This run uses the IHP SG13G2 PDK with a modified .lib file. The gates' delay, capacitance and power values were changed, so the results differ from those of the original IHP SG13G2. The other PDK files (.lef, .gds, wire RC) are unchanged.

--- src/rtl/multicycle_ctrl_pkg.sv ---
// Shared opcode, state and mux-select encodings for the multicycle controller.
// Imported by the decoder and the FSM top.
package multicycle_ctrl_pkg;

    localparam logic [5:0] OP_RTYPE = 6'b000000;
    localparam logic [5:0] OP_LW    = 6'b100011;
    localparam logic [5:0] OP_SW    = 6'b101011;
    localparam logic [5:0] OP_BEQ   = 6'b000100;
    localparam logic [5:0] OP_J     = 6'b000010;
    localparam logic [5:0] OP_ADDI  = 6'b001000;
    localparam logic [5:0] FN_CMP   = 6'b111000;

    localparam logic [1:0] ALUOP_ADD   = 2'd0;
    localparam logic [1:0] ALUOP_SUB   = 2'd1;
    localparam logic [1:0] ALUOP_FUNCT = 2'd2;
    localparam logic [1:0] ALUOP_ADDI  = 2'd3;

    localparam logic [1:0] PC_ALU    = 2'b00;
    localparam logic [1:0] PC_ALUOUT = 2'b01;
    localparam logic [1:0] PC_JUMP   = 2'b10;

    localparam logic [1:0] SRCB_RT   = 2'b00;
    localparam logic [1:0] SRCB_FOUR = 2'b01;
    localparam logic [1:0] SRCB_IMM  = 2'b10;
    localparam logic [1:0] SRCB_IMM4 = 2'b11;

    typedef enum logic [2:0] {
        S_IF  = 3'd0,
        S_ID  = 3'd1,
        S_EX  = 3'd2,
        S_MEM = 3'd3,
        S_WB  = 3'd4
    } state_t;

    typedef struct packed {
        logic is_r;
        logic is_mem;
        logic is_ld;
        logic is_br;
        logic is_j;
        logic is_imm;
        logic is_ill;
    } iclass_t;

endpackage

--- src/rtl/multicycle_ctrl_if.sv ---
// Single-port memory handshake between the controller and the memory.
// The controller is the master; memory answers with mem_ready.
interface multicycle_ctrl_if;
    logic mem_re;
    logic mem_we;
    logic iord;
    logic mem_ready;

    modport master (
        output mem_re, mem_we, iord,
        input  mem_ready
    );

    modport slave (
        input  mem_re, mem_we, iord,
        output mem_ready
    );
endinterface

--- src/rtl/ctrl_decode.sv ---
// Combinational opcode to instruction-class decode for the multicycle controller.
module ctrl_decode
    import multicycle_ctrl_pkg::*;
(
    input  logic [5:0] opcode,
    output iclass_t    cls
);

    always_comb begin
        cls = '0;
        unique case (opcode)
            OP_RTYPE: cls.is_r = 1'b1;
            OP_LW: begin
                cls.is_mem = 1'b1;
                cls.is_ld  = 1'b1;
            end
            OP_SW:   cls.is_mem = 1'b1;
            OP_BEQ:  cls.is_br  = 1'b1;
            OP_J:    cls.is_j   = 1'b1;
            OP_ADDI: cls.is_imm = 1'b1;
            default: cls.is_ill = 1'b1;
        endcase
    end

endmodule

--- src/rtl/multicycle_ctrl.sv ---
// Main IF/ID/EX/MEM/WB control FSM with memory-stall timeout.
// Define CTRL_PERF_EN to add perf_cycles/perf_retired counters.
module multicycle_ctrl
    import multicycle_ctrl_pkg::*;
#(
    parameter int MEM_WAIT_MAX = 0
`ifdef CTRL_PERF_EN
    , parameter int PERF_W = 32
`endif
) (
    input  logic                  clk,
    input  logic                  rst,
    input  logic [5:0]            opcode,
    input  logic [5:0]            funct,
    input  logic                  zero,
    multicycle_ctrl_if.master     bus,
    output logic                  pc_we,
    output logic [1:0]            pc_src,
    output logic                  ir_we,
    output logic                  reg_we,
    output logic                  reg_dst,
    output logic                  mem_to_reg,
    output logic                  alu_src_a,
    output logic [1:0]            alu_src_b,
    output logic [1:0]            aluop,
    output logic                  cmpflag,
    output logic                  ill_instr,
    output logic                  bus_err
`ifdef CTRL_PERF_EN
    , output logic [PERF_W-1:0]   perf_cycles
    , output logic [PERF_W-1:0]   perf_retired
`endif
);

    localparam bit         WAIT_EN  = (MEM_WAIT_MAX != 0);
    localparam logic [7:0] WAIT_LIM = 8'(MEM_WAIT_MAX);

    state_t     state_q, state_d;
    logic [7:0] wait_q, wait_d;
    iclass_t    cls;
    logic       waiting;
    logic       timeout;

    ctrl_decode u_decode (
        .opcode (opcode),
        .cls    (cls)
    );

    always_ff @(posedge clk) begin
        if (rst) begin
            state_q <= S_IF;
            wait_q  <= '0;
        end else begin
            state_q <= state_d;
            wait_q  <= wait_d;
        end
    end

    always_comb begin
        state_d     = state_q;
        pc_we       = 1'b0;
        pc_src      = PC_ALU;
        ir_we       = 1'b0;
        bus.iord    = 1'b0;
        bus.mem_re  = 1'b0;
        bus.mem_we  = 1'b0;
        reg_we      = 1'b0;
        reg_dst     = 1'b0;
        mem_to_reg  = 1'b0;
        alu_src_a   = 1'b0;
        alu_src_b   = SRCB_RT;
        aluop       = ALUOP_ADD;
        cmpflag     = 1'b0;
        ill_instr   = 1'b0;
        bus_err     = 1'b0;

        waiting = (state_q == S_IF || state_q == S_MEM) && !bus.mem_ready;
        timeout = WAIT_EN && waiting && (wait_q == WAIT_LIM) && !rst;

        unique case (state_q)
            S_IF: begin
                bus.mem_re = 1'b1;
                alu_src_b  = SRCB_FOUR;
                if (bus.mem_ready) begin
                    ir_we   = 1'b1;
                    pc_we   = 1'b1;
                    state_d = S_ID;
                end
            end
            S_ID: begin
                alu_src_b = SRCB_IMM4;
                if (cls.is_j) begin
                    pc_we   = 1'b1;
                    pc_src  = PC_JUMP;
                    state_d = S_IF;
                end else if (cls.is_ill) begin
                    ill_instr = 1'b1;
                    state_d   = S_IF;
                end else begin
                    state_d = S_EX;
                end
            end
            S_EX: begin
                alu_src_a = 1'b1;
                unique case (1'b1)
                    cls.is_r: begin
                        aluop   = ALUOP_FUNCT;
                        cmpflag = (funct == FN_CMP);
                        state_d = S_WB;
                    end
                    cls.is_imm: begin
                        alu_src_b = SRCB_IMM;
                        aluop     = ALUOP_ADDI;
                        state_d   = S_WB;
                    end
                    cls.is_mem: begin
                        alu_src_b = SRCB_IMM;
                        state_d   = S_MEM;
                    end
                    cls.is_br: begin
                        aluop   = ALUOP_SUB;
                        pc_src  = PC_ALUOUT;
                        pc_we   = zero;
                        state_d = S_IF;
                    end
                    default: state_d = S_IF;
                endcase
            end
            S_MEM: begin
                bus.iord   = 1'b1;
                bus.mem_re = cls.is_ld;
                bus.mem_we = !cls.is_ld;
                if (bus.mem_ready)
                    state_d = cls.is_ld ? S_WB : S_IF;
            end
            S_WB: begin
                reg_we     = 1'b1;
                reg_dst    = cls.is_r;
                mem_to_reg = cls.is_ld;
                state_d    = S_IF;
            end
            default: state_d = S_IF;
        endcase

        // A timed-out access abandons everything and restarts fetch.
        if (rst || timeout) begin
            {pc_we, pc_src, ir_we, bus.iord, bus.mem_re, bus.mem_we} = '0;
            {reg_we, reg_dst, mem_to_reg, alu_src_a} = '0;
            {alu_src_b, aluop, cmpflag, ill_instr} = '0;
            bus_err = timeout;
            state_d = S_IF;
        end

        if (timeout || state_d != state_q)
            wait_d = '0;
        else if (waiting)
            wait_d = wait_q + 8'd1;
        else
            wait_d = wait_q;
    end

`ifdef CTRL_PERF_EN
    logic retire;

    always_comb begin
        retire = 1'b0;
        unique case (state_q)
            S_ID:    retire = cls.is_j;
            S_EX:    retire = cls.is_br;
            S_MEM:   retire = !cls.is_ld && bus.mem_ready;
            S_WB:    retire = 1'b1;
            default: retire = 1'b0;
        endcase
    end

    always_ff @(posedge clk) begin
        if (rst) begin
            perf_cycles  <= '0;
            perf_retired <= '0;
        end else begin
            perf_cycles  <= perf_cycles + 1'b1;
            perf_retired <= perf_retired + PERF_W'(retire);
        end
    end
`endif

endmodule

--- src/flat_wrapper.sv ---
// flat-port wrapper written by rule: the top's interface ports become plain ports
module multicycle_ctrl_flat import multicycle_ctrl_pkg::*;
#(
    parameter int MEM_WAIT_MAX = 0

)
  (clk, rst, opcode, funct, zero, pc_we, pc_src, ir_we, reg_we, reg_dst, mem_to_reg, alu_src_a, alu_src_b, aluop, cmpflag, ill_instr, bus_err, bus_mem_re, bus_mem_we, bus_iord, bus_mem_ready);
  multicycle_ctrl_if bus_i ();
  input  logic clk;
  input  logic rst;
  input  logic [5:0] opcode;
  input  logic [5:0] funct;
  input  logic zero;
  output logic pc_we;
  output logic [1:0] pc_src;
  output logic ir_we;
  output logic reg_we;
  output logic reg_dst;
  output logic mem_to_reg;
  output logic alu_src_a;
  output logic [1:0] alu_src_b;
  output logic [1:0] aluop;
  output logic cmpflag;
  output logic ill_instr;
  output logic bus_err;
  output wire logic [$bits(bus_i.mem_re)-1:0] bus_mem_re;
  output wire logic [$bits(bus_i.mem_we)-1:0] bus_mem_we;
  output wire logic [$bits(bus_i.iord)-1:0] bus_iord;
  input wire logic [$bits(bus_i.mem_ready)-1:0] bus_mem_ready;
  assign bus_mem_re = bus_i.mem_re;
  assign bus_mem_we = bus_i.mem_we;
  assign bus_iord = bus_i.iord;
  assign bus_i.mem_ready = bus_mem_ready;
  multicycle_ctrl #(.MEM_WAIT_MAX(MEM_WAIT_MAX)) u_core (.clk(clk), .rst(rst), .opcode(opcode), .funct(funct), .zero(zero), .bus(bus_i), .pc_we(pc_we), .pc_src(pc_src), .ir_we(ir_we), .reg_we(reg_we), .reg_dst(reg_dst), .mem_to_reg(mem_to_reg), .alu_src_a(alu_src_a), .alu_src_b(alu_src_b), .aluop(aluop), .cmpflag(cmpflag), .ill_instr(ill_instr), .bus_err(bus_err));
endmodule
--- config.mk ---
export PLATFORM = ihp-sg13g2
export DESIGN_NAME = multicycle_ctrl_flat
export DESIGN_NICKNAME = d
export VERILOG_FILES = /design/src/rtl/multicycle_ctrl_pkg.sv /design/src/rtl/multicycle_ctrl_if.sv /design/src/rtl/ctrl_decode.sv /design/src/rtl/multicycle_ctrl.sv /design/src/flat_wrapper.sv
export SDC_FILE = /design/constraint.sdc
export NUM_CORES = 1
export LEC_CHECK = 0
export BUFFER_PORTS_ARGS = -buffer_cell sg13g2_buf_4
export CORE_AREA = 24 24 87 90
export CTS_CLUSTER_DIAMETER = 40
export DETAILED_ROUTE_END_ITERATION = 16
export DIE_AREA = 0 0 111 114
export GPL_ROUTABILITY_DRIVEN = 0
export LIB_FILES = /design/modified/sg13g2_stdcell_typ_1p20V_25C.lib
export PLACE_DENSITY = 0.46
export SLEW_MARGIN = 5
export SYNTH_ARGS = -nofsm -noshare
export SYNTH_HDL_FRONTEND = slang
export SYNTH_SLANG_ARGS = --single-unit
--- constraint.sdc ---
create_clock -name clk -period 0.8 [get_ports clk]
set_clock_uncertainty 0.2 [all_clocks]
set_input_delay 0.08 -clock clk [delete_from_list [all_inputs] [get_ports clk]]
set_output_delay 0.08 -clock clk [all_outputs]
set_load 0.05 [all_outputs]
--- ihp-sg13g2_excerpts/config.mk ---
# Excerpt of ihp-sg13g2/config.mk
# The design's config.mk overrides what is set with ?=.
export DONT_USE_CELLS += \
sg13g2_lgcp_1 \
sg13g2_sighold \
sg13g2_slgcp_1 \
sg13g2_dfrbp_2
export IO_PLACER_V ?= Metal2
export IO_PLACER_H ?= Metal3
export MIN_ROUTING_LAYER    ?= Metal2
export MAX_ROUTING_LAYER    ?= Metal5
--- ihp-sg13g2_excerpts/tech.lef ---
# Excerpt of ihp-sg13g2/lef/sg13g2_tech.lef
LAYER Metal1
  TYPE ROUTING ;
  DIRECTION HORIZONTAL ;
  PITCH 0.42 ;
  WIDTH 0.16 ;
END Metal1
LAYER Metal2
  TYPE ROUTING ;
  DIRECTION VERTICAL ;
  PITCH 0.48 ;
  WIDTH 0.20 ;
END Metal2
LAYER Metal3
  TYPE ROUTING ;
  DIRECTION HORIZONTAL ;
  PITCH 0.42 ;
  WIDTH 0.20 ;
END Metal3
LAYER Metal4
  TYPE ROUTING ;
  DIRECTION VERTICAL ;
  PITCH 0.48 ;
  WIDTH 0.20 ;
END Metal4
LAYER Metal5
  TYPE ROUTING ;
  DIRECTION HORIZONTAL ;
  PITCH 0.42 ;
  WIDTH 0.20 ;
END Metal5
# Excerpt of ihp-sg13g2/lef/sg13g2_stdcell.lef
SITE CoreSite
  CLASS CORE ;
  SIZE 0.48 BY 3.78 ;
END CoreSite
--- ihp-sg13g2_excerpts/setRC.tcl ---
# Excerpt of ihp-sg13g2/setRC.tcl
# kohm/um and pF/um, for estimates until the routed wires are extracted.
set_layer_rc -layer Metal2 -resistance 2.53519E-03 -capacitance 1.69121E-04
set_layer_rc -layer Metal3 -resistance 1.54329E-03 -capacitance 1.82832E-04
set_layer_rc -layer Metal4 -resistance 6.31424E-04 -capacitance 1.66454E-04
set_layer_rc -layer Metal5 -resistance 6.84051E-04 -capacitance 8.57431E-05
set_wire_rc -signal -resistance 2.07259E-03 -capacitance 1.73072E-04
set_wire_rc -clock -resistance 2.48603E-03 -capacitance 1.44812E-04
--- ihp-sg13g2_excerpts/modified/cells.lib ---
/* Modified .lib (not the original IHP SG13G2 values) */
/* Excerpt of the modified library that the flow read. Cells: for some kinds of gate, the type with
   the most instances after synthesis of the first run. It also covers part of the worst setup path
   after layout of the first run. Delay tables are given for some arcs of that path, cut to the rows
   and columns near its slews and loads. Further tables are examples, with their first few index
   points only. Everything else is left out. */
/* /design/modified/sg13g2_stdcell_typ_1p20V_25C.lib (modified) */
library (sg13g2_stdcell_typ_1p20V_25C) {
  delay_model : table_lookup;
  capacitive_load_unit (1,pf);
  leakage_power_unit : "1pW";
  time_unit : "1ns";
  voltage_unit : "1V";
  nom_voltage : 1.2;
  power_lut_template (POWER_7x7ds1) {
    variable_1 : input_transition_time;
    variable_2 : total_output_net_capacitance;
  }
  lu_table_template (TIMING_DELAY_7x7ds1) {
    variable_1 : input_net_transition;
    variable_2 : total_output_net_capacitance;
  }
  power_lut_template (passive_POWER_7x1ds1) {
    variable_1 : input_transition_time;
  }
  cell (sg13g2_a21o_1) {
    area : 12.7008;
    cell_leakage_power : 178.874;
    pin (X) {
      direction : "output";
      function : "((A1*A2)+B1)";
      timing () {
        related_pin : "A1";
        timing_sense : positive_unate;
        timing_type : combinational;
        cell_rise (TIMING_DELAY_7x7ds1) {
          index_1 ("0.0186, 0.0966");
          index_2 ("0.001, 0.0234, 0.039");
          values ( \
            "0.0476535, 0.0893614, 0.115329", \
            "0.0688194, 0.110601, 0.136556" \
          );
        }
      }
    }
    pin (A1) {
      direction : "input";
      capacitance : 0.00290781;
    }
    pin (A2) {
      direction : "input";
      capacitance : 0.00300385;
    }
    pin (B1) {
      direction : "input";
      capacitance : 0.00281584;
    }
  }
  cell (sg13g2_and2_1) {
    area : 9.072;
    cell_leakage_power : 244.946;
    pin (X) {
      direction : "output";
      function : "(A*B)";
      internal_power () {
        related_pin : "B";
        rise_power (POWER_7x7ds1) {
          index_1 ("0.0186, 0.0966");
          index_2 ("0.001, 0.0234, 0.039");
          values ( \
            "0.00588025, 0.00618311, 0.00618488", \
            "0.00569473, 0.00596584, 0.00603833" \
          );
        }
      }
    }
    pin (A) {
      direction : "input";
      capacitance : 0.00272054;
    }
    pin (B) {
      direction : "input";
      capacitance : 0.00271365;
    }
  }
  cell (sg13g2_and4_2) {
    area : 16.3296;
    pin (X) {
      direction : "output";
      function : "(A*B*C*D)";
      timing () {
        related_pin : "D";
        timing_sense : positive_unate;
        timing_type : combinational;
        cell_rise (TIMING_DELAY_7x7ds1) {
          index_1 ("0.0186, 0.0966, 0.174");
          index_2 ("0.001, 0.0468");
          values ( \
            "0.107514, 0.170842", \
            "0.125824, 0.189391", \
            "0.13972, 0.203799" \
          );
        }
      }
    }
    pin (A) {
      direction : "input";
      capacitance : 0.00253983;
    }
    pin (B) {
      direction : "input";
      capacitance : 0.00266706;
    }
    pin (C) {
      direction : "input";
      capacitance : 0.00266472;
    }
    pin (D) {
      direction : "input";
      capacitance : 0.0026719;
    }
  }
  cell (sg13g2_buf_1) {
    area : 7.2576;
    pin (X) {
      direction : "output";
      function : "A";
      timing () {
        related_pin : "A";
        timing_sense : positive_unate;
        timing_type : combinational;
        cell_fall (TIMING_DELAY_7x7ds1) {
          index_1 ("0.0186, 0.0966, 0.174");
          index_2 ("0.001, 0.0234, 0.039");
          values ( \
            "0.0479555, 0.0981808, 0.129924", \
            "0.077788, 0.129344, 0.161147", \
            "0.0959331, 0.148752, 0.180655" \
          );
        }
      }
    }
    pin (A) {
      direction : "input";
      capacitance : 0.00187861;
    }
  }
  cell (sg13g2_buf_2) {
    area : 9.072;
    pin (X) {
      direction : "output";
      function : "A";
      timing () {
        related_pin : "A";
        timing_sense : positive_unate;
        timing_type : combinational;
        cell_rise (TIMING_DELAY_7x7ds1) {
          index_1 ("0.0966, 0.174");
          index_2 ("0.001, 0.0468, 0.078");
          values ( \
            "0.0850926, 0.149898, 0.18968", \
            "0.107137, 0.17329, 0.213134" \
          );
        }
      }
    }
    pin (A) {
      direction : "input";
      capacitance : 0.00217399;
    }
  }
  cell (sg13g2_buf_4) {
    area : 14.5152;
    cell_leakage_power : 590.37;
    pin (X) {
      direction : "output";
      function : "A";
    }
    pin (A) {
      direction : "input";
      capacitance : 0.00307278;
    }
  }
  cell (sg13g2_dfrbpq_1) {
    area : 48.9888;
    cell_leakage_power : 760.669;
    pin (Q) {
      direction : "output";
      function : "IQ";
    }
    pin (CLK) {
      direction : "input";
      capacitance : 0.00204956;
      internal_power () {
        rise_power (passive_POWER_7x1ds1) {
          index_1 ("0.0186, 0.0966");
          values ( \
            "0.0111573, 0.0107671" \
          );
        }
      }
    }
    pin (D) {
      direction : "input";
      capacitance : 0.00105052;
    }
    pin (RESET_B) {
      direction : "input";
      capacitance : 0.00376413;
    }
    ff (IQ,IQN) {
      clear : "RESET_B'";
      clocked_on : "CLK";
      next_state : "D";
    }
  }
  cell (sg13g2_dfrbpq_2) {
    area : 50.8032;
    pin (Q) {
      direction : "output";
      function : "IQ";
      timing () {
        related_pin : "CLK";
        timing_sense : non_unate;
        timing_type : rising_edge;
        cell_fall (TIMING_DELAY_7x7ds1) {
          index_1 ("0.0186, 0.0966, 0.174");
          index_2 ("0.001, 0.0468, 0.078");
          values ( \
            "0.123429, 0.169585, 0.195529", \
            "0.151236, 0.197339, 0.223311", \
            "0.169969, 0.216068, 0.242043" \
          );
        }
      }
    }
    pin (CLK) {
      direction : "input";
      capacitance : 0.0020565;
    }
    pin (D) {
      direction : "input";
      capacitance : 0.00105323;
    }
    pin (RESET_B) {
      direction : "input";
      capacitance : 0.00379673;
    }
    ff (IQ,IQN) {
      clear : "RESET_B'";
      clocked_on : "CLK";
      next_state : "D";
    }
  }
  cell (sg13g2_inv_1) {
    area : 5.4432;
    cell_leakage_power : 53.5527;
    pin (Y) {
      direction : "output";
      function : "!(A)";
      timing () {
        related_pin : "A";
        timing_sense : negative_unate;
        timing_type : combinational;
        cell_rise (TIMING_DELAY_7x7ds1) {
          index_1 ("0.0186, 0.0966, 0.174");
          index_2 ("0.001, 0.0234");
          values ( \
            "0.0176856, 0.0730113", \
            "0.0342567, 0.109546", \
            "0.042535, 0.138486" \
          );
        }
      }
    }
    pin (A) {
      direction : "input";
      capacitance : 0.00266673;
    }
  }
  cell (sg13g2_nand2b_1) {
    area : 9.072;
    cell_leakage_power : 186.496;
    pin (Y) {
      direction : "output";
      function : "!(!A_N*B)";
      timing () {
        related_pin : "A_N";
        timing_sense : positive_unate;
        timing_type : combinational;
        cell_rise (TIMING_DELAY_7x7ds1) {
          index_1 ("0.0186, 0.0966");
          index_2 ("0.001, 0.0234, 0.039");
          values ( \
            "0.0395883, 0.0893479, 0.122424", \
            "0.0649352, 0.115129, 0.148347" \
          );
        }
      }
    }
    pin (A_N) {
      direction : "input";
      capacitance : 0.00177132;
    }
    pin (B) {
      direction : "input";
      capacitance : 0.00239004;
    }
  }
  cell (sg13g2_nor2b_1) {
    area : 9.072;
    cell_leakage_power : 205.808;
    pin (Y) {
      direction : "output";
      function : "!(A+!B_N)";
      internal_power () {
        related_pin : "B_N";
        rise_power (POWER_7x7ds1) {
          index_1 ("0.0186, 0.0966");
          index_2 ("0.001, 0.0234, 0.039");
          values ( \
            "0.00484608, 0.00503185, 0.00501859", \
            "0.00473543, 0.00497321, 0.00507726" \
          );
        }
      }
    }
    pin (A) {
      direction : "input";
      capacitance : 0.00222184;
    }
    pin (B_N) {
      direction : "input";
      capacitance : 0.00172211;
    }
  }
  cell (sg13g2_nor3_2) {
    area : 16.3296;
    pin (Y) {
      direction : "output";
      function : "!(A+B+C)";
      timing () {
        related_pin : "B";
        timing_sense : negative_unate;
        timing_type : combinational;
        cell_rise (TIMING_DELAY_7x7ds1) {
          index_1 ("0.0186, 0.0966, 0.174");
          index_2 ("0.001, 0.0468, 0.078");
          values ( \
            "0.0582278, 0.242455, 0.36598", \
            "0.0803192, 0.268639, 0.392652", \
            "0.0934245, 0.292208, 0.416457" \
          );
        }
      }
    }
    pin (A) {
      direction : "input";
      capacitance : 0.00437736;
    }
    pin (B) {
      direction : "input";
      capacitance : 0.00437137;
    }
    pin (C) {
      direction : "input";
      capacitance : 0.00423461;
    }
  }
  cell (sg13g2_o21ai_1) {
    area : 9.072;
    cell_leakage_power : 200.091;
    pin (Y) {
      direction : "output";
      function : "!((A1+A2)*B1)";
      timing () {
        related_pin : "A1";
        timing_sense : negative_unate;
        timing_type : combinational;
        cell_rise (TIMING_DELAY_7x7ds1) {
          index_1 ("0.0186, 0.0966, 0.174");
          index_2 ("0.001, 0.0234");
          values ( \
            "0.0621626, 0.207973", \
            "0.0886739, 0.23811", \
            "0.105912, 0.263901" \
          );
        }
      }
    }
    pin (A1) {
      direction : "input";
      capacitance : 0.0030344;
    }
    pin (A2) {
      direction : "input";
      capacitance : 0.00300654;
    }
    pin (B1) {
      direction : "input";
      capacitance : 0.00288867;
    }
  }
  cell (sg13g2_or4_2) {
    area : 16.3296;
    cell_leakage_power : 229.615;
    pin (X) {
      direction : "output";
      function : "(A+B+C+D)";
      timing () {
        related_pin : "A";
        timing_sense : positive_unate;
        timing_type : combinational;
        cell_rise (TIMING_DELAY_7x7ds1) {
          index_1 ("0.0186, 0.0966, 0.174");
          index_2 ("0.001, 0.0468, 0.078");
          values ( \
            "0.0512918, 0.101202, 0.130477", \
            "0.0812453, 0.131321, 0.160571", \
            "0.10305, 0.154315, 0.183376" \
          );
        }
      }
    }
    pin (A) {
      direction : "input";
      capacitance : 0.00218273;
    }
    pin (B) {
      direction : "input";
      capacitance : 0.00212086;
    }
    pin (C) {
      direction : "input";
      capacitance : 0.00209398;
    }
    pin (D) {
      direction : "input";
      capacitance : 0.00202135;
    }
  }
  cell (sg13g2_tiehi) {
    area : 7.2576;
    cell_leakage_power : 63.8727;
    pin (L_HI) {
      direction : "output";
      function : "1";
    }
  }
  cell (sg13g2_xnor2_1) {
    area : 14.5152;
    cell_leakage_power : 186.976;
    pin (Y) {
      direction : "output";
      function : "!(A^B)";
      timing () {
        related_pin : "A";
        timing_sense : non_unate;
        timing_type : combinational;
        cell_rise (TIMING_DELAY_7x7ds1) {
          index_1 ("0.0186, 0.0966, 0.174");
          index_2 ("0.001, 0.0234, 0.039");
          values ( \
            "0.0538521, 0.184551, 0.273584", \
            "0.0811184, 0.216397, 0.30579", \
            "0.0980567, 0.243903, 0.334069" \
          );
        }
      }
    }
    pin (A) {
      direction : "input";
      capacitance : 0.00494718;
    }
    pin (B) {
      direction : "input";
      capacitance : 0.00447771;
    }
  }
}
The following results are with the modified .lib, not the original.
# The excerpt's cells in the synthesized netlist of the first run
# synth_cells_by_type
cell	count	total_area_um2
nor2b_1	7	63.5
and2_1	5	45.4
inv_1	5	27.2
nand2b_1	4	36.3
dfrbpq_1	3	147.0
a21o_1	3	38.1
o21ai_1	3	27.2
nor3_2	2	32.7
buf_4	2	29.0
buf_1	2	14.5
or4_2	1	16.3
xnor2_1	1	14.5
tiehi	1	7.3
types not in the excerpt (15)	31	324.7
all cells	70	823.7

# Worst setup path after layout of the first run, arc by arc
# Loads are pin plus wire capacitance. Wire resistance can move a delay away from a plain table lookup.
# layout_launch
path_kind	reg-to-output
launch_clk_at_ns	0.1162
# layout_path_arcs
cell	pins	edges	input_wire_delay_ns	input_transition_ns	output_load_pF	cell_delay_ns
dfrbpq_2	CLK->Q	rise->fall	0.0000	0.0240	0.0183	0.1427
buf_1	A->X	fall->fall	0.0002	0.0302	0.0048	0.0610
nor3_2	B->Y	fall->rise	0.0000	0.0227	0.0126	0.1061
buf_2	A->X	rise->rise	0.0001	0.0998	0.0093	0.0977
and4_2	D->X	rise->rise	0.0001	0.0303	0.0084	0.1205
buf_8	A->X	rise->rise	0.0001	0.0330	0.0558	0.0762
# layout_path_end
arrival_ns	0.7220
t_required_ns	0.5200
slack_ns	-0.2020

The following results are with the modified .lib, not the original.
==> metrics.md, run 1 <==
| Metric | Value |
|---|---|
| Yosys cell types | `28` |
| Metal3 WL | `1370 µm` |
| Comb pwr share | `37.4%` |
| Total track usage | `3.67%` |
| Post-synthesis xor/xnor area fraction | `1.76%` |
| Fin crit share | `125%` |
| WL Metal2 | `1840 µm` |
| Die area | `12700 µm²` |
| CP endpoint kind | `primary output` |
| Fin Setup TNS | `-2.67 ns` |
| Fraction of layout cells with a size suffix above 1 | `50.3%` |
| Io pins | `34` |
| Post-layout util | `49.8%` |
| Rel. slew slack | `95.2%` |
| Core box area | `3800 µm²` |
| Routed Antenna Nets | `0` |
| Root buffer cell | `buf_2` |
| Status | `complete, but fails checks` |
| Die Span Y | `114 µm` |
| Simple-Gate Fraction of Synth Area | `56.8%` |
| Num Clock Sinks | `3` |
| Worst EP arrival | `0.72 ns` |
| Cells along the critical path | `buf_1, nor3_2, buf_2, and4_2, buf_8` |
| DRT Pass-1 Iters | `4` |
| Maximum clock frequency | `998 MHz` |
| Worst Max-Slew Pin Slew | `0.121 ns` |
| RSZ-0062 raised after global routing | `true` |
| Diodes inserted | `0` |
| Metal4 wire length | `4 µm` |
| Post-Layout Cell Count | `147` |
| DP HPWL | `2640 µm` |
| Initial antenna violation count | `0` |
| Clock Latency Late Sink | `0.12 ns` |
| Vias in the first global route | `743` |
| Final setup fails | `18` |
| Residual DRC | `0` |
| VDD IR max | `0.00374 V` |
| Synthesis-stage register bit count | `3` |
| Chip Width | `111 µm` |
| Synthesized cell area | `824 µm²` |
| Crit Path Category | `register to primary output` |
| Net Sw Power | `0.142 mW` |
| Mux cell area share after synthesis | `0%` |
| Commonest non-fill, non-tap cell in the layout | `buf_1` |
| Pwr dens | `308 nW/µm²` |
| Worst-path clk slew | `0.02 ns` |
| Layout area overhead | `130%` |
| Max reg flops | `3` |
| Vias/cell | `4.77` |
| Slowest cell on the critical path | `dfrbpq_2` |
| Final min period | `1.00 ns` |
| Iteration-0 DRC Markers | `28` |
| Max clock buf depth | `2` |
| Int Pwr | `0.441 mW` |
| Biggest register | `u_core.state_q` |
| Wire per inst | `21.9 µm` |
| Synthesized area per cell | `11.8 µm²` |
| Row count | `16` |
| CP peak stage delay | `0.14 ns` |
| Max-fanout violation count | `0` |
| Buffers on Ports | `32` |
| Final WL | `3210 µm` |
| Final Hold Violating Endpoints | `2` |
| Seq/Total Area, Yosys | `17.8%` |
| Largest net degree at the start of global routing | `7` |
| Failing checks | `hold timing, setup timing` |
| Critical Path Source Type | `register` |
| HP Class | `input port to register` |
| First-pass GRT wire length | `5050 µm` |
| Reg2reg setup slack | `-0.01 ns` |
| Largest regs | `u_core.state_q x3` |
| Synth warn | `1` |
| Max Cap Viol | `0` |
| CTS tree | `built` |
| Complex-gate fraction of the synthesized area | `13.2%` |
| Main combinational cell family by area after synthesis | `simple AND/OR/NAND/NOR gates` |
| Total grt overflow | `0` |
| Cells after Synth | `70` |
| Clock share of power | `26.1%` |
| CP required | `0.52 ns` |
| Crit-path max FO | `5` |
| Well Taps | `0` |
| Most frequent cells in the layout | `buf_1, buf_4, buf_8, buf_2, nor2_2` |
| Hold WS | `-0.00483 ns` |
| CTS Buf Count | `3` |
| Slew Limit Fails | `0` |
| Dpl cells | `134` |
| Sequential share of power | `36.5%` |
| Sw Ratio | `24.3%` |
| Nets | `164` |
| Final worst slack | `-0.202 ns` |
| CTS H-Tree Depth | `1` |
| Static Leak | `170 nW` |
| DR vias | `701` |
| Starting Density | `21.7%` |
| Dpl ws | `-0.182 ns` |
## cell families (layout without fill, tap and decap cells)
group           count (synthesis)  after routing
flops                           3              3
xor+xnor                        1              1
other cells                     2              4
simple gates                   45             45
buf+inv                         9             84
compound gates                 10             10
## what timing repair did
| action | 4_1_cts | 5_1_grt |
|---|---|---|
| setup endpoints to repair | 19 | 20 |
| cloned | 0 | 0 |
| endpoints found under the hold margin | 2 | 0 |
| pin swaps | 11 | 9 |
| resized for setup | 22 | 16 |
| setup buffers | 6 | 9 |
| hold buffers | 1 | 0 |
## worst paths after layout
path	start	endpoint	depth (start not counted)
min reg2reg	u_core.state_q[1]	u_core.state_q[0]	3
min	bus_mem_ready	u_core.state_q[1]	4
max reg2reg	u_core.state_q[1]	u_core.state_q[1]	5
max	u_core.state_q[1]	ill_instr	5
## through the flow
stage	area (µm²)	total power, mW
final	1890	0.583
after global routing	1890	0.616
after CTS	1770	0.577
after detailed placement	1550	0.398
after global placement	1550	0.396
after floorplan	911	0.307
## Yosys cell counts
library cell	n	area, µm²
a22oi_1	1	10.8
tielo	1	7.26
nor4_1	3	32.7
dfrbpq_1	3	147
and4_1	2	29.0
nand4_1	2	21.8
nor2b_1	7	63.5
nor2_1	7	50.8
buf_4	2	29.0
nor4_2	2	43.5
a21o_1	3	38.1
a21oi_1	2	18.1
or2_1	1	9.07
nand3_1	2	18.1
and3_1	1	12.7
nand3b_1	1	12.7
a221oi_1	1	14.5
tiehi	1	7.26
or4_2	1	16.3
nor3_2	2	32.7
xnor2_1	1	14.5
nand2_1	3	21.8
buf_1	2	14.5
nand2b_1	4	36.3
and2_1	5	45.4
nor2_2	2	21.8
o21ai_1	3	27.2
inv_1	5	27.2
## power by group through the flow
stage	logic, mW	clock network (mW)	registers, mW
2_1_floorplan	0.0948	0	0.212
3_3_place_gp	0.184	0	0.213
3_5_place_dp	0.185	0	0.213
4_1_cts	0.207	0.158	0.212
5_1_grt	0.234	0.169	0.213
6_report	0.218	0.152	0.213
## routing by layer
metal	vias to the layer above	part of all wire [%]	track usage, %
Metal3	2	43	5.43
Metal5	-	0	0
Metal4	0	0.12	0
Metal1	394	-	-
Metal2	305	57	9.87
## final cells by class
| type | instances | area [µm²] |
|---|---|---|
| fillers | 248 | 1910 |
| repair buffers | 75 | 991 |
| multi-input cells | 56 | 657 |
| flip-flops and latches | 3 | 152 |
| clock buffers | 4 | 36.3 |
| inverters | 5 | 29.0 |
| tie cells | 4 | 29.0 |
## worst max-delay path: cells and delay by family (launching register included)
| kind | cells | cell delay [ns] |
|---|---|---|
| buf+inv | 3 | 0.24 |
| flops | 1 | 0.14 |
| simple gates | 2 | 0.23 |
Power figures use the tool's default switching activity.
==> run 2: changes to the inputs <==
REMOVE_ABC_BUFFERS = 1   (was not set)
The following results are with the modified .lib, not the original.
==> run 2 against run 1 <==
The run still ends with hold timing, setup timing unresolved. Sequential cell count did not move. Combinational power rose by 7%. Count of clock-buffer cells in the layout did not move. Utilization rose by 0.14 points. Die area did not move. Power rose by 1.4%. Sequential share of layout area fell by 0.12 points. Design area rose by 0.29%. Critical path depth rose by 1. Maximum frequency fell by 1.4%. Worst hold slack got worse by 0.0066 ns. Largest cell class unchanged.
==> metrics.md, run 2 (same netlist as run 1, synthesis figures left out) <==
| Metric | Value |
|---|---|
| Io pins | `34 (unchanged)` |
| Final setup fails | `20 (+2)` |
| Core box area | `3800 µm² (unchanged)` |
| Max Cap Viol | `0 (unchanged)` |
| Final WL | `3240 µm (+0.93%)` |
| Reg2reg start | `u_core.state_q[1]` |
| Num Clock Sinks | `3 (unchanged)` |
| Dpl cells | `135 (+0.75%)` |
| Most frequent cells in the layout | `buf_1, buf_2, buf_8, buf_4, nor2_2` |
| Max reg flops | `3 (unchanged)` |
| Net Sw Power | `0.138 mW (-2.3%)` |
| Fraction of layout cells with a size suffix above 1 | `53.4% (+3.1 points)` |
| Vias/cell | `4.77 (+0.11%)` |
| Max clock buf depth | `2 (unchanged)` |
| Row count | `16 (unchanged)` |
| Hold Path Origin | `rst` |
| Worst Max-Slew Pin Slew | `0.128 ns (+0.00696 ns)` |
| DRT Pass-1 Iters | `4 (unchanged)` |
| Post-layout util | `50.0% (+0.14 points)` |
| Die area | `12700 µm² (unchanged)` |
| Wire per inst | `22.2 µm (+1.6%)` |
| VDD IR max | `0.00281 V (-25%)` |
| Layout area overhead | `131%` |
| Nets | `163 (-0.61%)` |
| Pwr dens | `311 nW/µm² (+1.1%)` |
| Worst EP arrival | `0.74 ns (+0.02 ns)` |
| Final min period | `1.02 ns (+0.0137 ns)` |
| Maximum clock frequency | `984 MHz (-1.4%)` |
| Crit Path Category | `input port to primary output` |
| Largest net degree at the start of global routing | `9 (+2)` |
| CP required | `0.52 ns (about the same)` |
| Fin crit share | `127% (+1.7 points)` |
| Crit-path max FO | `4 (-1)` |
| Failing checks | `hold timing, setup timing` |
| Slew Limit Fails | `0 (unchanged)` |
| Final Hold Violating Endpoints | `1 (-1)` |
| HP Class | `input port to register` |
| Rel. slew slack | `94.9% (-0.28 points)` |
| Int Pwr | `0.452 mW (+2.5%)` |
| Sequential share of power | `35.8% (-0.7 points)` |
| Residual DRC | `0 (unchanged)` |
| Clock Latency Late Sink | `0.12 ns (about the same)` |
| Worst-path clk slew | `0.02 ns (about the same)` |
| Diodes inserted | `0 (unchanged)` |
| Iteration-0 DRC Markers | `29 (+3.6%)` |
| Max-fanout violation count | `0 (unchanged)` |
| Buffers on Ports | `32 (unchanged)` |
| Biggest register | `u_core.state_q` |
| Die Span Y | `114 µm (unchanged)` |
| Final worst slack | `-0.216 ns (-0.0137 ns)` |
| Total grt overflow | `0 (unchanged)` |
| Root buffer cell | `buf_2` |
| Initial antenna violation count | `0 (unchanged)` |
| Critical Path Source Type | `input port` |
| CTS tree | `built` |
| Clock share of power | `24.8% (-1.3 points)` |
| Comb pwr share | `39.4% (+2.0 points)` |
| CTS Buf Count | `3 (unchanged)` |
| Sw Ratio | `23.4% (-0.87 points)` |
| Total track usage | `3.64% (-0.033 points)` |
| Fin Setup TNS | `-2.69 ns (-0.0162 ns)` |
| CTS H-Tree Depth | `1 (unchanged)` |
| Starting Density | `21.7% (unchanged)` |
| Commonest non-fill, non-tap cell in the layout | `buf_1` |
| Status | `complete, but fails checks` |
| DR vias | `697 (-0.57%)` |
| Post-Layout Cell Count | `146 (-0.68%)` |
| Routed Antenna Nets | `0 (unchanged)` |
| Largest regs | `u_core.state_q x3` |
| DP HPWL | `2590 µm (-1.9%)` |
| Vias in the first global route | `757 (+1.9%)` |
| RSZ-0062 raised after global routing | `true` |
| Chip Width | `111 µm (unchanged)` |
| Well Taps | `0 (unchanged)` |
| Hold WS | `-0.0115 ns (-0.00664 ns)` |
| First-pass GRT wire length | `5060 µm (+0.28%)` |
| Static Leak | `169 nW (-0.38%)` |
| CP endpoint kind | `primary output` |
| Crit path launch | `bus_mem_ready` |
## run 2: cell type report
type | instances | area [µm²]
Sequential cell | 3 | 151
Inverter | 5 | 30.8
Multi-Input combinational cell | 56 | 651
Tie cell | 4 | 29.0
Timing Repair Buffer | 74 | 1000
Fill cell | 248 | 1900
Clock buffer | 4 | 36.3
## run 2: final timing paths
check	end	slack (ns)	cells past startpoint
min	u_core.state_q[0]	-0.01	4
max	pc_we	-0.22	6
min reg2reg	u_core.state_q[0]	0.09	3
max reg2reg	u_core.state_q[1]	-0.02	6
## run 2: power groups by stage
stage	combinational [mW]	sequential [mW]	clock (mW)
6_report	0.233	0.212	0.146
2_1_floorplan	0.0689	0.214	0
4_1_cts	0.225	0.212	0.153
3_5_place_dp	0.186	0.211	0
3_3_place_gp	0.186	0.211	0
5_1_grt	0.251	0.212	0.167
## run 2: critical path, cell delays in order
cell           delay [ns]
buf_4                0.06
dlygate4sd3_1        0.35
nand2b_1             0.06
a21oi_1              0.05
a21o_1               0.05
buf_8                0.07
## run 2: layer usage
metal | track usage, % | vias to the layer above | share of wire [%] | wire length [µm]
Metal1 | - | 389 | - | -
Metal2 | 10.2 | 300 | 61 | 1970
Metal3 | 5.06 | 8 | 38 | 1230
Metal4 | 0 | 0 | 1.3 | 41
Metal5 | 0 | - | 0 | 0
## run 2: per-stage QoR
stage	cell area (µm²)	setup WS, ns	power, mW
6_report	1900	-0.216	0.591
5_1_grt	1900	-0.262	0.629
4_1_cts	1880	-0.207	0.590
3_5_place_dp	1530	-0.162	0.398
3_3_place_gp	1530	-0.144	0.397
2_1_floorplan	795	-0.416	0.282
## run 2: repair_timing
action,CTS,global route
setup buffers,13,6
hold endpoints to repair,3,3
setup endpoints to repair,19,20
resized for setup,36,13
pin swaps,12,12
==> run 3: changes to the inputs <==
ABC_AREA = 1   (was not set)
SYNTH_HIERARCHICAL = 1   (was not set)
The following results are with the modified .lib, not the original.
==> run 3 against run 2 <==
The flow still finishes with violations (hold timing, setup timing). Sequential cell count is the same. Sequential power is essentially flat. Via count grew 9.8%. Synthesized cell count grew 24%. Maximum frequency grew 3.4%. Combinational power shrank 8%. Setup slack gained 0.033 ns. Power shrank 2.8%. Critical endpoint is now cmpflag.
==> metrics.md, run 3 <==
| Metric | Value |
|---|---|
| Status | `complete, but fails checks` |
| Failing checks | `hold timing, setup timing` |
| Total track usage | `3.75% (+0.11 points)` |
| Crit Path Category | `input port to primary output` |
| CTS H-Tree Depth | `1 (unchanged)` |
| Vias/cell | `4.50 (-5.7%)` |
| VDD IR max | `0.00104 V (-63%)` |
| Max clock buf depth | `2 (unchanged)` |
| Synthesis-stage register bit count | `3 (unchanged)` |
| Routed Antenna Nets | `0 (unchanged)` |
| Wire per inst | `19.9 µm (-10%)` |
| Sequential share of power | `37.1% (+1.3 points)` |
| Yosys cell types | `22 (-21%)` |
| Metal4 wire length | `36 µm (-12%)` |
| Nets | `187 (+15%)` |
| Biggest register | `u_core/state_q` |
| Max Cap Viol | `0 (unchanged)` |
| Ranking of synthesized cells by area | `dfrbpq_1, nand2_1, nor2_1` |
| Count leader, synth | `inv_1` |
| Max-fanout violation count | `0 (unchanged)` |
| Fraction of layout cells with a size suffix above 1 | `51.8% (-1.7 points)` |
| Starting Density | `21.7% (unchanged)` |
| RSZ-0062 raised after global routing | `true` |
| Io pins | `34 (unchanged)` |
| Final min period | `0.982 ns (-0.0335 ns)` |
| CP required | `0.52 ns (about the same)` |
| Dpl ws | `-0.201 ns (-0.0383 ns)` |
| DR vias | `765 (+9.8%)` |
| Static Leak | `160 nW (-5.6%)` |
| Core box area | `3800 µm² (unchanged)` |
| WL Metal2 | `1700 µm (-14%)` |
| CTS tree | `built` |
| CTS Buf Count | `3 (unchanged)` |
| Hold_buf cts | `1` |
| Rel. slew slack | `94.7% (-0.21 points)` |
| Diodes inserted | `0 (unchanged)` |
| Post-Layout Cell Count | `170 (+16%)` |
| Net Sw Power | `0.135 mW (-2.3%)` |
| Clock share of power | `25.5% (+0.7 points)` |
| Metal3 WL | `1640 µm (+34%)` |
| Proportion of netlist area held by the largest area contributor | `17.8% (unchanged)` |
| Seq/Total Area, Yosys | `17.8% (unchanged)` |
| Final setup fails | `20 (unchanged)` |
| Critical Path Source Type | `input port` |
| Cells after Synth | `87 (+24%)` |
| Post-layout util | `53.2% (+3.3 points)` |
| Iteration-0 DRC Markers | `45 (+55%)` |
| Residual DRC | `0 (unchanged)` |
| Max reg flops | `3 (unchanged)` |
| Vias in the first global route | `858 (+13%)` |
| Initial antenna violation count | `0 (unchanged)` |
| Crit-path max FO | `4 (unchanged)` |
| Largest net degree at the start of global routing | `7 (-2)` |
| CP endpoint kind | `primary output` |
| Largest regs | `u_core/state_q x3` |
| Slew Limit Fails | `0 (unchanged)` |
| Most used DFF post-synth | `dfrbpq_1` |
| Comb pwr share | `37.3% (-2.1 points)` |
| Fin crit share | `123% (-4.2 points)` |
| Clock Latency Late Sink | `0.12 ns (about the same)` |
| Final Hold Violating Endpoints | `2 (+1)` |
| Root buffer cell | `buf_2` |
| Int Pwr | `0.439 mW (-2.9%)` |
| Well Taps | `0 (unchanged)` |
| First-pass GRT wire length | `5160 µm (+1.9%)` |
| HP Class | `input port to register` |
| Synth warn | `5 (+4)` |
| Dpl cells | `152 (+13%)` |
| Total grt overflow | `0 (unchanged)` |
| Commonest cells post-synth | `inv_1, nand2_1, nor2_1` |
| Final worst slack | `-0.182 ns (+0.0335 ns)` |
| Layout area overhead | `146%` |
| Worst-path clk slew | `0.02 ns (about the same)` |
| Chip Width | `111 µm (unchanged)` |
| Die Span Y | `114 µm (unchanged)` |
| Sw Ratio | `23.5% (+0.12 points)` |
| Final WL | `3380 µm (+4.3%)` |
| Pwr dens | `284 nW/µm² (-8.8%)` |
| Synthesized area per cell | `9.47 µm² (-20%)` |
| Synthesized cell area | `824 µm² (unchanged)` |
| Worst EP arrival | `0.70 ns (-0.04 ns)` |
| Commonest non-fill, non-tap cell in the layout | `buf_1` |
| Hold WS | `-0.0506 ns (-0.0391 ns)` |
| Row count | `16 (unchanged)` |
| Largest area contributor in the netlist | `dfrbpq_1` |
| DP HPWL | `2750 µm (+6.2%)` |
| Die area | `12700 µm² (unchanged)` |
| Most frequent cells in the layout | `buf_1, buf_8, buf_4, buf_2, inv_1` |
| Num Clock Sinks | `3 (unchanged)` |
| Worst Max-Slew Pin Slew | `0.133 ns (+0.00529 ns)` |
| DRT Pass-1 Iters | `4 (unchanged)` |
| Buffers on Ports | `32 (unchanged)` |
| Maximum clock frequency | `1020 MHz (+3.4%)` |
[run 3: worst max-delay path: stages]
cell and delay, ns:
buf_16 0.05, nor2_2 0.04, nand3_1 0.12, nor3_2 0.10, nand4_1 0.09, nor3_2 0.11
buf_8 0.10
[run 3: area by class of cell]
cell class | instances | area, µm²
sequential | 3 | 152
inverter | 19 | 118
multi-input combinational | 61 | 680
timing repair buffer | 79 | 1010
tie | 4 | 29.0
clock buffer | 4 | 36.3
fill | 246 | 1780
[run 3: worst paths after layout]
check                         start                end  slack (ns)  cells after the start
setup / recovery          opcode[5]            cmpflag       -0.18                      7
hold / removal        bus_mem_ready  u_core/state_q[0]       -0.05                      4
hold reg to reg   u_core/state_q[2]  u_core/state_q[2]        0.14                      4
setup reg to reg  u_core/state_q[1]  u_core/state_q[2]       -0.07                      8
[run 3: repair_timing]
item,CTS,global route
hold endpoints to repair,3,1
pin swaps,8,13
setup endpoints to repair,20,20
gates resized for setup,39,21
setup buffers,12,5
[run 3: logic make-up after synthesis]
family	share of synthesized area, %
and+or+nand+nor	55.9
buffers and inverters	15.4
AOI/OAI and AO/OA	9.03
DFF	17.8
other	1.76
[run 3: through the flow]
stage / power, mW / area, µm² / TNS [ns]
6_report: 0.575 / 2020 / -2.52
5_1_grt: 0.606 / 2020 / -3.66
4_1_cts: 0.559 / 1880 / -2.62
3_5_place_dp: 0.379 / 1530 / -2.41
3_3_place_gp: 0.377 / 1530 / -2.18
2_1_floorplan: 0.274 / 822 / -2.06
[run 3: power groups by stage]
stage,Combinational [mW],Clock (mW),Sequential (mW)
3_5_place_dp,0.165,0,0.213
4_1_cts,0.196,0.149,0.214
3_3_place_gp,0.164,0,0.213
6_report,0.215,0.147,0.213
5_1_grt,0.231,0.161,0.214
2_1_floorplan,0.0619,0,0.212
[run 3: metal layers]
layer	track usage, %	vias to the layer above	part of all wire (%)
Metal1	-	439	-
Metal2	8.45	318	50
Metal3	6.48	8	49
Metal4	0.347	0	1.1
Metal5	0	-	0
